[src/rtl/div_sequencer_pkg.sv]
// rtl/div_sequencer_pkg.sv - state encodings and constants shared by the divider and the hazard unit
package div_sequencer_pkg;

    typedef enum logic [2:0] {
        DIV_IDLE = 3'd0,
        DIV_PREP = 3'd1,
        DIV_CALC = 3'd2,
        DIV_FIX  = 3'd3,
        DIV_DONE = 3'd4
    } div_state_t;

    localparam int          DIV_CYCLES     = 32;
    localparam logic [31:0] DIV_BY_ZERO_LO = 32'hFFFF_FFFF;

    localparam logic STALL_ON  = 1'b1;
    localparam logic STALL_OFF = 1'b0;
    localparam logic READY_ON  = 1'b1;
    localparam logic READY_OFF = 1'b0;

endpackage

[src/rtl/div_iter_step.sv]
// rtl/div_iter_step.sv - one combinational radix-2 restoring divide step
module div_iter_step
    import div_sequencer_pkg::*;
#(
    parameter int WIDTH = DIV_CYCLES
) (
    input  logic [WIDTH-1:0] rem,
    input  logic [WIDTH-1:0] quo,
    input  logic [WIDTH-1:0] divisor,
    output logic [WIDTH-1:0] next_rem,
    output logic [WIDTH-1:0] next_quo
);

    logic [WIDTH:0] shifted;
    logic [WIDTH:0] diff;

    // rem < divisor, so the shifted value is below 2*divisor and the difference fits WIDTH+1 bits signed
    assign shifted  = {rem, quo[WIDTH-1]};
    assign diff     = shifted - {1'b0, divisor};
    assign next_rem = diff[WIDTH] ? shifted[WIDTH-1:0] : diff[WIDTH-1:0];
    assign next_quo = {quo[WIDTH-2:0], ~diff[WIDTH]};

endmodule

[src/rtl/div_sequencer.sv]
// rtl/div_sequencer.sv - MIPS DIV/DIVU multi-cycle sequencer; DIV_EARLY_OUT_EN adds the small-dividend early exit
module div_sequencer
    import div_sequencer_pkg::*;
#(
    parameter int WIDTH = DIV_CYCLES
) (
    input  logic             clk,
    input  logic             resetn,
    input  logic             start_i,
    input  logic             signed_i,
    input  logic [WIDTH-1:0] dividend_i,
    input  logic [WIDTH-1:0] divisor_i,
    input  logic             annul_i,
    output logic             stall_o,
    output logic             busy_o,
    output logic             ready_o,
    output logic [WIDTH-1:0] hi_o,
    output logic [WIDTH-1:0] lo_o
);

    localparam int             CW   = $clog2(WIDTH);
    localparam logic [CW-1:0] LAST = CW'(WIDTH - 1);

    div_state_t       state;
    logic [CW-1:0]    cnt;
    logic [WIDTH-1:0] dvd_r;
    logic [WIDTH-1:0] dvs_r;
    logic             sgn_r;
    logic             qneg;
    logic             rneg;
    logic [WIDTH-1:0] rem;
    logic [WIDTH-1:0] quo;
    logic [WIDTH-1:0] dvd_abs;
    logic [WIDTH-1:0] dvs_abs;
    logic [WIDTH-1:0] step_rem;
    logic [WIDTH-1:0] step_quo;

    assign dvd_abs = (sgn_r && dvd_r[WIDTH-1]) ? -dvd_r : dvd_r;
    assign dvs_abs = (sgn_r && dvs_r[WIDTH-1]) ? -dvs_r : dvs_r;

    div_iter_step #(.WIDTH(WIDTH)) u_step (
        .rem      (rem),
        .quo      (quo),
        .divisor  (dvs_abs),
        .next_rem (step_rem),
        .next_quo (step_quo)
    );

    // The DONE cycle releases the hold even though the stalled pipeline still drives start_i
    assign stall_o = (resetn && start_i && state != DIV_DONE && !annul_i) ? STALL_ON : STALL_OFF;
    assign busy_o  = (state != DIV_IDLE);

    always_ff @(posedge clk or negedge resetn) begin
        if (!resetn) begin
            state   <= DIV_IDLE;
            cnt     <= '0;
            dvd_r   <= '0;
            dvs_r   <= '0;
            sgn_r   <= 1'b0;
            qneg    <= 1'b0;
            rneg    <= 1'b0;
            rem     <= '0;
            quo     <= '0;
            hi_o    <= '0;
            lo_o    <= '0;
            ready_o <= READY_OFF;
        end else begin
            ready_o <= READY_OFF;
            if (annul_i) begin
                state <= DIV_IDLE;
            end else begin
                case (state)
                    DIV_IDLE: begin
                        if (start_i) begin
                            dvd_r <= dividend_i;
                            dvs_r <= divisor_i;
                            sgn_r <= signed_i;
                            state <= DIV_PREP;
                        end
                    end
                    DIV_PREP: begin
                        qneg <= sgn_r & (dvd_r[WIDTH-1] ^ dvs_r[WIDTH-1]);
                        rneg <= sgn_r & dvd_r[WIDTH-1];
                        if (dvs_r == '0) begin
                            lo_o    <= '1;
                            hi_o    <= dvd_r;
                            ready_o <= READY_ON;
                            state   <= DIV_DONE;
                        end
`ifdef DIV_EARLY_OUT_EN
                        else if (dvd_abs < dvs_abs) begin
                            quo   <= '0;
                            rem   <= dvd_abs;
                            state <= DIV_FIX;
                        end
`endif
                        else begin
                            quo   <= dvd_abs;
                            rem   <= '0;
                            cnt   <= LAST;
                            state <= DIV_CALC;
                        end
                    end
                    DIV_CALC: begin
                        rem <= step_rem;
                        quo <= step_quo;
                        if (cnt == '0) state <= DIV_FIX;
                        else           cnt   <= cnt - CW'(1);
                    end
                    DIV_FIX: begin
                        hi_o    <= rneg ? -rem : rem;
                        lo_o    <= qneg ? -quo : quo;
                        ready_o <= READY_ON;
                        state   <= DIV_DONE;
                    end
                    DIV_DONE: state <= DIV_IDLE;
                    default:  state <= DIV_IDLE;
                endcase
            end
        end
    end

endmodule

[config.mk]
export PLATFORM = ihp-sg13g2
export DESIGN_NAME = div_sequencer
export DESIGN_NICKNAME = d
export VERILOG_FILES = /design/src/rtl/div_sequencer_pkg.sv /design/src/rtl/div_iter_step.sv /design/src/rtl/div_sequencer.sv
export SDC_FILE = /design/constraint.sdc
export NUM_CORES = 1
export LEC_CHECK = 0
export BUFFER_PORTS_ARGS = -buffer_cell sg13g2_buf_4
export CORE_ASPECT_RATIO = 0.7
export CORE_UTILIZATION = 65
export CTS_CLUSTER_DIAMETER = 50
export DETAILED_ROUTE_END_ITERATION = 6
export GPL_TIMING_DRIVEN = 0
export PLACE_DENSITY = 0.85
export RECOVER_POWER = 50
export SETUP_SLACK_MARGIN = 0.05
export SYNTH_ARGS = -nofsm -noshare
export SYNTH_HDL_FRONTEND = slang
export SYNTH_SLANG_ARGS = --single-unit
[constraint.sdc]
create_clock -name clk -period 6.8 [get_ports clk]
set_input_delay 1.36 -clock clk [delete_from_list [all_inputs] [get_ports clk]]
set_output_delay 1.36 -clock clk [all_outputs]
set_load 0.05 [all_outputs]
[Yosys cells after proc, flatten, opt, wreduce, memory -nomap -nowiden]
Cells that the tools add are included.
Cells by class
  add/subtract/negate cells: 6
  divide/modulo/power cells: 0
  bitwise gates (word level): 5
  multipliers: 0
  shifts and indexed selects: 0
  reductions and logical operators: 18
  equality and inequality tests: 9
  multiplexer cells: 25
  order comparisons: 0
Operator list (count)
  32-bit 2-to-1 mux: 9
  32-bit one-hot mux with 2 select lines: 4
  32-bit negator: 4
  33-bit by 32-bit subtractor with 33-bit output: 1
  32-bit zero test: 1
  3-bit 2-to-1 mux: 4
  3-bit one-hot mux with 4 select lines: 1
  5-bit 2-to-1 mux: 2
  5-bit one-hot mux with 2 select lines: 1
  3-bit inequality test (second input constant): 3
  3-bit AND reduction: 3
  3-bit by 2-bit equality test with 1-bit output (second input constant): 2
  2-bit inequality test (second input constant): 3
  1-bit logical AND: 5
  5-bit zero test: 1
  5-bit by 1-bit subtractor with 5-bit output (second input constant): 1
  2-bit AND reduction: 2
  4-bit AND reduction: 1
  2-bit nonzero test: 2
  3-bit by 1-bit equality test with 1-bit output (second input constant): 1
  3-bit zero test: 1
  1-bit 2-to-1 mux: 3
  3-bit nonzero test: 1
  1-bit bitwise AND: 2
  other kinds (4): 5
Word-level totals
  memories: 0
  memory bits (read-only): 0
  input bits: 69
  output and inout bits: 67
  bits in writable memories: 0
  latch bits: 0
  flip-flop bits (word level): 204
  word-level logic and storage cells: 75

[Logic depth before layout (Yosys ltp)]
Gate-level depths: netlist of the first run.
  depth after elaboration: 5
  depth in mapped cells: 29
  depth with buffers taken out: 21

[By module]
Synthesis of the first run repeated with hierarchy kept, for this count alone.
Second synthesis, totals
  cell total of the unflattened synthesis: 2102
  area, all modules: 29459.5 um^2
Modules (own cells, without submodules)
  div_sequencer: instances 1, sequential area each 9993.7 um^2, cells an instance 1222, area an instance 20718.3 um^2
  div_iter_step: instances 1, sequential area each 0.0 um^2, cells an instance 880, area an instance 8741.2 um^2

[Least setup slack after synthesis of the first run]
OpenSTA, ideal clock, no wires.
  path kind: input port to output port
  from: in annul_i
  to: out stall_o
  path slack: 3.549 ns
  stages on the path: 3
  required time: 5.440 ns
  data arrival time: 1.891 ns
  buffers on the path: 1
  path through: buf_1 nand3b_1 a21oi_1
On the way
  cells in the longest elaborated chain, start to end: 3
Ends and longest elaborated chain
  start: declaration: RTL line div_sequencer.sv:13  | input logic annul_i,
  1-bit zero test: RTL line div_sequencer.sv:50  | assign stall_o = (resetn && start_i && state != DIV_DONE && !annul_i) ? STALL_ON : STALL_OFF;
  1-bit logical AND: RTL line div_sequencer.sv:50
  1-bit 2-to-1 mux: RTL line div_sequencer.sv:50
  end: declaration: RTL line div_sequencer.sv:14  | output logic stall_o,
No other way between the ends.

[Worst setup path in the final report of the first run]
  from: in resetn
  to: out stall_o
On the way
  cells in the longest elaborated chain, start to end: 4
Ends and longest elaborated chain
  start: declaration: RTL line div_sequencer.sv:8  | input logic resetn,
  1-bit logical AND (3 in series): RTL line div_sequencer.sv:50
  1-bit 2-to-1 mux: RTL line div_sequencer.sv:50
No other way between the ends.

==> metrics list, run 1 <==
- The count of final hold-check violations came to 0.
- Wire length on Metal2: 30100 um
- Summed over all failing endpoints, the final setup total negative slack is 0 ns.
- The first global-routing pass estimated 98600 um of wire.
- The flow ran to the end, and the final reports show no timing, DRC or antenna violations.
* Buffer count from post-CTS setup fixing: 0
* Worst Max-Slew Pin Slew: 0.357 ns
- In this run the tool buffered the top-level ports with 134 buffer cells.
- H-tree depth reported by CTS: 3
* Share of the cycle needed by the critical path after routing: 66.1%
- In this run the tightest slew margin relative to its limit is 85.8%.
* Cell count after synthesis: 1844
- For this run, design rule violations remaining after detail routing come to 0.
* Routability cong.: 0.562
- Wires add up to 64300 um.
* Fillers: 1705
- Kind of path behind the tightest hold check: reg2reg
- Number of max-fanout violations in the final report: 0
* WHS Endpoint: lo_o[12]
- Global route total overflow: 0
* Number of ports placed on the die boundary: 136
* CTS-repair resized insts: 0
- Once routing completed, OpenROAD measured the worst setup slack at 2.30 ns.
- From left edge to right edge, the die measures 278 um.
* Via/cell ratio: 6.51
* Area of all sequential standard cells: 0.00999 mm2
- Leak pwr: 0.804 uW
- The detailed router placed 14114 vias in this run.
- The repair_antennas step left the layout with diodes totalling 0.
- Data arrival time of the critical path: 3.14 ns
- TritonCTS created 39 clock buffers.
- Wire segments on Metal3 add up to 30100 um in the final route.
- The clock period could shrink to 4.50 ns.
- Final number of setup-violating endpoints: 0
- After floorplanning, the core was divided into 44 placement rows.
- The first detailed-routing pass ran for 7 iterations.
- Sequential cells were found to cover 37.3% of the synthesized design area.
- The startpoint identified for the worst register-to-register timing path is dvs_r[5].
* Highest ir drop seen on vdd: 0.00304 V
* Count of final max-slew check failures: 0
* Largest net degree at the start of global routing: 9
- Starting DRC count in detailed routing: 1156
- The floorplan step defined a core boundary enclosing 0.0402 mm2.
* Detailed-routed wire length on Metal4: 3840 um
- The via count of the first global-routing pass was 13855.
* Longest Clk Path Bufs: 3
* Die outline area: 0.0569 mm2
- Overall power consumption after layout is estimated at 5800 uW.
- Flops & latches, synth: 204
- During tapcell insertion the tool placed 0 well taps.
* FF-to-FF setup slack: 2.41 ns
- In this run the worst path has a maximum fanout of 8.
* Footprint of the multi-input gates: 0.0139 mm2
- Across every metal layer, demand over resource in global routing totals 14.7%.
- Crit Path Class: in2out
- Before CTS, the worst setup slack after placement is 2.41 ns.
- Based on the critical path, the design can be clocked at up to 0.222 GHz.
* Number of nets in the synthesized netlist: 1913
* Kind of end point of the critical path: primary output
- Count of yosys warnings during synthesis: 1
* Post-synthesis average cell area: 14.5 um2
- In this run the clock root is driven by a sg13g2_buf_8.
- Fraction of final layout cells with drive strength greater than 1: 13.9%
- Clock latency of the later-clocked register in the worst-skew pair: 0.30 ns
- The detail route stage leaves a number of antenna-violating nets equal to 0.
- Required time of the critical path: 5.44 ns
- # nets final: 2228
- TritonCTS built the clock tree.
- Start point of the worst min-delay path: lo_o[12]
- Summing every instance area after synthesis gives 0.0268 mm2.
- The worst register-to-register path has a depth of 30.
* Max-Cap Viols: 0
- Clock-pin slew was measured on the worst setup and hold paths at 0.02 ns.
- Compared with the post-synthesis result, the final layout area differs by 16.5%.
- In this run the critical register-to-register path is captured at rem[30].
- Antenna violations before repair: 0
- Most instantiated flip-flop cell in the synthesis netlist: sg13g2_dfrbpq_1
* Hold-fix buffers, CTS: 0
- Number of cells on the worst hold path: 2
- CP Launch Type: input pin
- Clock sink count: 204
* Initial Util: 66.6%
- Worst hold margin: 0.293 ns
* Overall die height: 205 um
* Power density over the cells: 186 mW/mm2
* Number of unique standard cell types used by synthesis: 40
- Clock skew on the completed layout was measured at 0.00873 ns.
- Dividing the detail-routed wire length by the instance count gives 29.6 um.
- Post-DP HPWL: 50800 um
* Setup repair after global routing missed its margin: false
[flip-flops by register name, summed over array words and instances, names as in the netlist, 3 cells and up]
| name | count |
|---|---|
| dvs_r | 32 |
| rem | 32 |
| cnt | 5 |
| hi_o | 32 |
| lo_o | 32 |
| state | 3 |
| dvd_r | 32 |
| quo | 32 |
[synthesized netlist by cell type (35+ instances only)]
cell	instances	area, um2
sg13g2_mux2_1	76	1380
sg13g2_buf_2	53	481
sg13g2_buf_1	127	922
sg13g2_xor2_1	63	914
sg13g2_o21ai_1	199	1810
sg13g2_nor2_1	146	1060
sg13g2_a21oi_1	129	1170
sg13g2_buf_4	41	595
sg13g2_nor3_1	47	426
sg13g2_nand2b_1	40	363
sg13g2_inv_1	78	425
sg13g2_xnor2_1	137	1990
sg13g2_dfrbpq_1	204	9990
sg13g2_a22oi_1	35	380
sg13g2_nand2_1	194	1410
[stage by stage]
step / area, um2 / util, % / cells
floorplan: 26800 / - / 1844
global placement: 28700 / 71.4 / 1978
detailed placement: 29700 / 73.9 / 2118
CTS: 31700 / 78.7 / 2169
global route: 31200 / 77.5 / 2169
finish: 31200 / 77.5 / 2169
[cell usage in the layout, fill, tap and decap left out, types with 14 or more instances in the layout]
cell / synthesis / final
sg13g2_nor2_1: 146 / 146
sg13g2_buf_8: 15 / 28
sg13g2_buf_16: 3 / 38
sg13g2_nor2b_1: 31 / 31
sg13g2_nand3_1: 26 / 26
sg13g2_nor2_2: 32 / 32
sg13g2_buf_1: 127 / 332
sg13g2_buf_2: 53 / 53
sg13g2_or2_1: 16 / 16
sg13g2_a221oi_1: 17 / 17
sg13g2_nand4_1: 14 / 14
sg13g2_nor3_1: 47 / 47
sg13g2_buf_4: 41 / 109
sg13g2_a21oi_1: 129 / 129
sg13g2_nand2b_1: 40 / 40
sg13g2_xnor2_1: 137 / 137
sg13g2_nand2_1: 194 / 194
sg13g2_and2_1: 20 / 20
sg13g2_a22oi_1: 35 / 35
sg13g2_inv_1: 78 / 78
sg13g2_nor3_2: 16 / 16
sg13g2_dfrbpq_1: 204 / 204
sg13g2_xor2_1: 63 / 63
sg13g2_a21o_1: 22 / 22
sg13g2_mux2_1: 76 / 76
sg13g2_o21ai_1: 199 / 199
[final cells by class]
class | count | share of cell area, %
Multi-Input combinational cell | 1322 | 44.5
Sequential cell | 204 | 32.0
Timing Repair Buffer | 274 | 7.98
Buffer | 239 | 7.98
Clock buffer | 48 | 6.07
Inverter | 79 | 1.40
Clock inverter | 3 | 0.0814
[worst max-delay path by stage]
| stage | depth (start not counted) | slack, ns | endpoint | startpoint |
|---|---|---|---|---|
| after detailed placement | 9 | 2.41 | stall_o | resetn |
| after global routing | 30 | 2.07 | rem[30] | dvs_r[5] |
| final | 9 | 2.30 | stall_o | resetn |
| after global placement | 4 | 2.58 | stall_o | resetn |
| after CTS | 9 | 2.41 | stall_o | resetn |
| after floorplan | 3 | 3.55 | stall_o | annul_i |
[report_power, final]
group          internal (uW)  switching, uW
logic                    928           1390
registers               2060            123
clock network            888            411
total                   3880           1920
[routing by layer]
layer | share of wire [%] | vias to the layer above | global-route usage (%)
Metal5 | 0.39 | - | 0
Metal4 | 6.0 | 25 | 0.511
Metal3 | 47 | 721 | 24.8
Metal2 | 47 | 6518 | 34.3
Metal1 | - | 6850 | -
[critical path, stage by stage]
cell and delay (ns):
sg13g2_dlygate4sd2_1 0.16, sg13g2_buf_1 0.20, sg13g2_buf_1 0.22, sg13g2_buf_1 0.27, sg13g2_buf_1 0.28, sg13g2_buf_1 0.26
sg13g2_nand3b_1 0.12, sg13g2_a21oi_1 0.10, sg13g2_buf_4 0.15
[logic make-up after synthesis]
group | Yosys count | share of synthesized area, %
XOR/XNOR | 200 | 10.8
AND/OR/NAND/NOR | 640 | 21.1
buffers and inverters | 318 | 10.9
AO/OA/AOI/OAI | 406 | 14.7
flip-flops | 204 | 37.3
multiplexers | 76 | 5.15
No activity file was read; power rests on OpenSTA's default activity.
==> inputs of run 2 (changes only) <==
Settings changed: CORE_UTILIZATION 65 to 55, PLACE_DENSITY 0.85 to 0.76.
Clock period 6.8 ns to 3.6 ns, I/O delays scaled along.
==> run 2 against run 1 <==
  * The flow now finishes with violations (setup timing)
  * Clock-buffer cell count increased by 5
  * Hold slack got worse by 0.010 ns
  * Sequential share of layout area decreased by 1.8 points
  * Largest power group unchanged
  * Highest routed layer unchanged
==> metrics list, run 2 (synthesis results as in run 1) <==
- Vias in the first global route: 14079
* Outcome: finished, violations left
- Fillers: 2265
- The die is 299 um wide.
- Along the worst hold path, the cell count comes to 2.
- For this block, the routed nets add up to 65000 um of wire.
* Setup slack at placement: -0.636 ns
- Critical-path maximum fanout: 7
- The worst register-to-register path has a setup slack of -0.06 ns.
* Data arrival time of the critical path: 3.84 ns
- Measured along the y axis, the die boundary spans 220 um.
* Number of iterations in the first detailed-routing pass: 5
* Post-layout min period: 3.66 ns
- After clock tree synthesis, the clock-pin slew on the worst setup and hold paths is 0.02 ns.
- Clock latency of the later-clocked register in the worst-skew pair: 0.31 ns
- The critical path crosses 31 cells after its start point.
- Number of routed nets with antenna violations: 0
* Number of ports placed on the die boundary: 136
* Average routed wire per standard cell: 28.4 um
* Global route total overflow: 0
* Pwr Total: 11600 uW
- Fraction of final layout cells with drive strength greater than 1: 17.1%
- For the pin with the worst max-slew slack, the measured transition is 0.323 ns.
* CTS Buf Count: 42
- The startpoint identified for the worst hold timing path is lo_o[3].
* Tap cell count: 0
- Setup repair after global routing missed its margin: true
- Violations in the final reports: setup timing
* Kind of path behind the tightest hold check: reg2reg
- Initial Util: 56.1%
- # nets final: 2336
- Routability cong.: 0.549
* ANT cells: 0
- Most frequent cells in the layout: sg13g2_buf_1 (392), sg13g2_dfrbpq_1 (200), sg13g2_o21ai_1 (199)
* TritonCTS clock tree: built
* Delay contributed by the slowest stage of the critical path: 0.18 ns
- Power density over the cells: 350 mW/mm2
- Count of buffers inserted at the top-level ports: 134
- Largest net degree at the start of global routing: 9
- Leak pwr: 1.18 uW
* Kind of end point of the critical path: flip-flop
- Counting every sink on the clock net gives 204.
* Most common library cell in the layout ignoring fill and taps: sg13g2_buf_1
- STA classifies the critical path startpoint as a flip-flop.
* Longest Clk Path Bufs: 3
- For this run, design rule violations remaining after detail routing come to 0.
- Setup slack on the critical path of the routed design comes to -0.0551 ns.
- Buffers and inverters on the worst path: 10
- In this run the critical register-to-register path is launched from dvs_r[5].
- Antenna violations before repair: 0
* WHS Endpoint: lo_o[3]
* Wire length of the first global-routing pass: 99100 um
- Number of hold violations in the final report: 0
- Area of all sequential standard cells: 0.0100 mm2
* Capture point of the worst reg-to-reg path: rem[17]
- Setup violations remaining at the end of the flow were counted as 26.
* Maximum operating frequency: 0.274 GHz
- Aggregate negative setup slack: -0.692 ns
- Final core occ: 69.2%
- Worst path top cell family by delay: compound AO/OA/AOI/OAI gates
* Worst clock skew on the final layout: 0.0119 ns
* Slowest stage cell, crit path: sg13g2_dfrbpq_2
- The HPWL after detailed placement is 50200 um.
* Via count: 14101
- The critical path is of the reg2reg type.
- Compared with the post-synthesis result, the final layout area differs by 23.3%.
- For this run, the total global-route usage over all layers was measured as 12.7%.
- The tool flagged a number of max-cap violations equal to 0.
- Summing all multi-input logic gate instances after layout gives 0.0140 mm2.
* Number of max-fanout violations in the final report: 0
- Share of the cycle needed by the critical path after routing: 102%
- Core ar.: 0.0477 mm2
* CTS Root Cell: sg13g2_buf_8
* Via/cell ratio: 6.15
- Count of final max-slew check failures: 0
- Measured in cells, the most critical reg-to-reg path has a length of 31.
* Die outline area: 0.0656 mm2
- Highest ir drop seen on vdd: 0.00956 V
- H-tree depth reported by CTS: 3
- CP most frequent cell: sg13g2_o21ai_1
- Worst hold margin: 0.283 ns
* Starting DRC count in detailed routing: 831
* Relative slew slack: 87.1%
* Hold-fix buffers, CTS: 0
* Number of standard-cell rows in the floorplan: 48
* Required time of the critical path: 3.78 ns
[run 2: repair_timing]
action                     in CTS  in global routing
pin swaps                      47                 75
resized for setup              59                 62
setup buffers                  88                 31
setup endpoints to repair      96                 72
[run 2: metal layers]
layer,GRT usage [%],up-vias,routed length (um)
Metal5,0,-,125
Metal4,0.407,12,3090
Metal3,22.5,517,31500
Metal2,28.5,6463,30300
Metal1,-,7109,-
[run 2: final cells by class]
type	instances	area share, %
Buffer	236	7.74
Sequential cell	204	30.3
Inverter	79	1.32
Clock inverter	16	0.407
Multi-Input combinational cell	1322	42.4
Clock buffer	53	6.62
Timing Repair Buffer	382	11.2
[run 2: worst max-delay path by stage]
| stage | end | slack, ns | from |
|---|---|---|---|
| floorplan | rem[17] | 0.57 | dvs_r[5] |
| global placement | rem[26] | 0.07 | dvs_r[1] |
| detailed placement | rem[26] | -0.64 | dvs_r[5] |
| CTS | rem[27] | 0.05 | dvs_r[0] |
| global route | rem[23] | -0.32 | dvs_r[5] |
| finish | rem[17] | -0.06 | dvs_r[5] |
[run 2: tightest hold or removal path: stages (launching register included)]
cell and delay [ns]:
sg13g2_dfrbpq_1 0.17, sg13g2_inv_1 0.03, sg13g2_a21oi_1 0.05
[run 2: report_power, final]
| group | switching (uW) | internal [uW] | total (uW) |
|---|---|---|---|
| Sequential | 228 | 3900 | 4120 |
| Combinational | 2650 | 1940 | 4590 |
| Clock | 879 | 1960 | 2840 |
[run 2: through the flow]
step                      cells  instance area, um2
after global routing       2292               33000
after CTS                  2271               33100
after detailed placement   2117               29700
after global placement     1978               28700
final                      2292               33000
after floorplan            1844               26800
==> inputs of run 3 (changes only) <==
Settings changed: CORE_UTILIZATION 55 to 56, PLACE_DENSITY 0.76 to 0.77, SYNTH_HIERARCHICAL set to 1.
==> run 3 against run 2 <==
  * The flow now finishes without violations
  * Combinational power increased by 49%
  * Synthesized area increased by 10%
  * Maximum frequency increased by 2.1%
  * Critical path depth decreased by 6
  * Via count increased by 31%
  * Non-clock buffer count increased by 2
  * First-iteration DRC count increased by 130%
  * Sequential cell count unchanged
  * Register-to-register slack improved by 0.07 ns
  * Total power increased by 21%
  * Core utilization decreased by 0.14 points
  * Sequential share of layout area decreased by 2.3 points
  * Highest routed layer unchanged
==> metrics list, run 3 <==
- Tap cell count: 0
* Clock transition at path regs: 0.03 ns
- Switching share of power: 38.9%
- Maximum operating frequency: 0.279 GHz
- Die outline area: 0.0701 mm2
* Count of final max-slew check failures: 0
* Fillers: 2464
- Internal power component: 8570 uW
* Power density over the cells: 393 mW/mm2
- Worst Max-Slew Pin Slew: 0.483 ns
* Number of max-fanout violations in the final report: 0
* Top cells by count, synth: sg13g2_dfrbpq_1 (204), sg13g2_nand2_1 (189), sg13g2_o21ai_1 (189), sg13g2_buf_1 (172), sg13g2_nor2_1 (139)
- The startpoint identified for the worst hold timing path is hi_o[2].
- After global routing the overflow that remains totals 0.
- Startpoint of the worst-slack reg-to-reg timing path: sgn_r
* TritonCTS clock tree: built
- Number of cells on the worst hold path: 2
- R2R depth: 25
- Across all setup checks in the final design, the least slack found is 0.0196 ns.
- Post-Synthesis Cell Area: 0.0295 mm2
* Core ar.: 0.0517 mm2
* Initial Util: 57.0%
- Post-DP HPWL: 71400 um
* Data arrival time of the critical path: 3.77 ns
- Of the total power, the clock network draws 18.0%.
- Share of power burned in registers: 33.1%
* Buffers and inverters on the worst path: 10
- STA puts the critical path data required time at 3.79 ns.
* # nets final: 2603
- Across all register-to-register paths, the minimum setup slack is 0.02 ns.
* Post-synthesis average cell area: 14.0 um2
- The worst setup path is launched from a flip-flop.
- Antenna violations before repair: 0
- Post-layout min period: 3.58 ns
- For this design the static power due to leakage is 1.27 uW.
* Aggregate routed wire length: 90400 um
- Delay contributed by the slowest stage of the critical path: 0.24 ns
- The top cell type by area accounts for 33.9% of the synthesized area.
- CTS Root Cell: sg13g2_buf_8
- Kind of path behind the tightest hold check: reg2reg
* Number of routed nets with antenna violations: 0
- Number of nets in the synthesized netlist: 2171
* Sequential share of the synthesized area: 33.9%
* Count of buffers inserted at the top-level ports: 135
* Residual DRC: 0
- The H-tree was split into 3 levels.
* Share of the cycle needed by the critical path after routing: 99.5%
- Aggregate negative setup slack: 0 ns
* Most frequent cells in the layout: sg13g2_buf_1 (455), sg13g2_dfrbpq_1 (203), sg13g2_o21ai_1 (189)
- Starting DRC count in detailed routing: 1876
* Longest Clk Path Bufs: 3
* Critical-path maximum fanout: 8
- Relative area change from synthesis to final layout: 21.2%
- The pre-antenna-repair detailed-routing pass consisted of 5 iterations.
- The first global-routing pass estimated 130000 um of wire.
- In the routed layout, each cell is associated on average with a via count of 7.25.
* Total routing usage reported by global routing: 16.1%
* Hold-fix buffers, CTS: 0
- Counting flops and latches in the post-synthesis netlist gives 204.
- The via count of the first global-routing pass came to 17385.
- Count of yosys warnings during synthesis: 4
* CTS Buf Count: 41
- Worst path top cell family by delay: simple AND/OR/NAND/NOR gates
* Most instantiated flip-flop cell in the synthesis netlist: sg13g2_dfrbpq_1
- Via count: 18478
- After floorplanning, the core was divided into 50 placement rows.
- At the placement stage, the worst setup path has a slack of -0.779 ns.
- Highest ir drop seen on vdd: 0.0118 V
- Setup violations remaining at the end of the flow were counted as 0.
* Number of non-filler instances in the completed layout: 2547
- Counting every instance in the synthesized netlist gives 2102.
- Summing all placed instances gives a cell area of 0.0327 mm2.
* Capture point of the worst reg-to-reg path: rem[26]
- For this design, the slowest cell found on the critical path is sg13g2_a221oi_1.
- Clock sink count: 204
* Most numerous cell in the Yosys netlist: sg13g2_dfrbpq_1
- sg13g2_dfrbpq_1 takes more of the synthesized area than any other cell.
- Kind of end point of the critical path: flip-flop
* Routability cong.: 0.549
- Horiz. Die Dim: 309 um
- Power comes to 14000 uW.
- Power share of the combinational group: 48.9%
* Outcome: finished, final reports clean
- Clock skew on the completed layout was measured at 0.0145 ns.
- Most common library cell in the layout ignoring fill and taps: sg13g2_buf_1
- Cell count after placement: 2411
- Number of hold violations in the final report: 0
- For hold timing, the worst endpoint is hi_o[2].
- Entering global routing, the biggest net connects 9 pins.
- Setup repair after global routing missed its margin: true
* Biggest area contributors in the synthesized netlist: sg13g2_dfrbpq_1 (34%), sg13g2_mux2_1 (7.8%), sg13g2_o21ai_1 (5.8%)
* P_sw: 5460 uW
- Overall die height: 227 um
- Synthesis instantiated 43 different standard cells from the library.
* Relative slew slack: 80.7%
- After detailed routing, the average wire length per cell comes to 35.5 um.
* Number of ports placed on the die boundary: 136
* Fraction of final layout cells with drive strength greater than 1: 11.3%
* Finished layout cell area: 0.0357 mm2
- Max-Cap Viols: 0
- The repair_antennas step left the layout with diodes totalling 0.
- Clock latency of the later-clocked register in the worst-skew pair: 0.31 ns
- Crit Path Class: reg2reg
==> run 3: cell count changes after synthesis, moves of 13 or more <==
cell | previous run | this run
sg13g2_nor4_1 | 4 | 69
sg13g2_xnor2_1 | 137 | 76
sg13g2_nand4_1 | 14 | 70
sg13g2_mux2_1 | 76 | 127
sg13g2_nand3_1 | 26 | 73
sg13g2_buf_1 | 127 | 172
sg13g2_inv_1 | 78 | 118
sg13g2_buf_2 | 53 | 16
sg13g2_a22oi_1 | 35 | 71
sg13g2_nor2_2 | 32 | 2
sg13g2_nor3_1 | 47 | 75
sg13g2_buf_4 | 41 | 16
sg13g2_or4_1 | 6 | 19
==> run 3: kinds of logic (layout without fill, tap and decap cells) <==
family          count (synthesis)  count (layout)  share of synthesized area, %
simple gates                  842             842                          26.4
compound gates                440             440                          14.9
buf+inv                       355             800                          10.3
flops                         204             204                          33.9
xor+xnor                      133             133                          6.55
mux                           128             128                          7.95
==> run 3: layout make-up <==
class | instances | area (um2) | area share (%)
multi-input combinational | 1543 | 16700 | 46.9
sequential | 204 | 10000 | 28.0
timing repair buffer | 391 | 3880 | 10.9
buffer | 229 | 2380 | 6.68
clock buffer | 48 | 1940 | 5.43
inverter | 124 | 717 | 2.01
clock inverter | 8 | 59.9 | 0.168
==> run 3: worst max path at each step <==
stage	from	end	slack [ns]	cells past startpoint
after floorplan	dvs_r[0]	quo[0]	0.50	23
after global placement	sgn_r	quo[0]	-0.23	21
after detailed placement	sgn_r	rem[24]	-0.78	25
after CTS	dvs_r[0]	rem[24]	0.03	27
after global routing	dvs_r[7]	rem[19]	-0.14	23
final	sgn_r	rem[26]	0.02	25
==> run 3: repair_timing <==
item / CTS / global route
setup buffers: 34 / 49
pin swaps: 32 / 75
setup endpoints to repair: 32 / 31
gates resized for setup: 29 / 84
gates cloned: 0 / 0
==> run 3: worst reg2reg max path, stage by stage (launching register included) <==
cell and delay [ns]:
sg13g2_dfrbpq_1 0.17, sg13g2_buf_4 0.12, sg13g2_and2_1 0.12, sg13g2_buf_2 0.12, sg13g2_buf_4 0.14, sg13g2_o21ai_1 0.10
sg13g2_xnor2_1 0.11, sg13g2_buf_2 0.12, sg13g2_buf_1 0.11, sg13g2_a221oi_1 0.20, sg13g2_nand2b_1 0.13, sg13g2_a221oi_1 0.24
sg13g2_or4_1 0.22, sg13g2_buf_8 0.10, sg13g2_nand3b_1 0.11, sg13g2_a221oi_1 0.22, sg13g2_nor3_2 0.11, sg13g2_a21o_1 0.15
sg13g2_buf_8 0.10, sg13g2_buf_8 0.09, sg13g2_buf_16 0.08, sg13g2_and4_1 0.09, sg13g2_nor4_2 0.14, sg13g2_nand4_1 0.20
sg13g2_a22oi_1 0.14, sg13g2_inv_1 0.04
==> run 3: power by group through the flow <==
stage	sequential [uW]	clock, uW	combinational [uW]
after floorplan	4900	0	3930
after global placement	4680	0	5740
after detailed placement	4650	0	6200
after CTS	4640	2520	6360
after global routing	4710	2610	7250
final	4640	2530	6860
==> run 3: routing by layer <==
layer,GRT usage (%),routed length (um)
Metal4,1.20,8500
Metal3,29.2,42900
Metal5,2.01,4330
Metal2,31.8,34600
==> run 3: metrics by stage <==
stage	hold slack (ns)	utilization, %
after CTS	0.287	67.8
after global routing	0.302	69.1
after global placement	0.276	60.8
after floorplan	0.276	-
after detailed placement	0.280	63.2
final	0.282	69.1
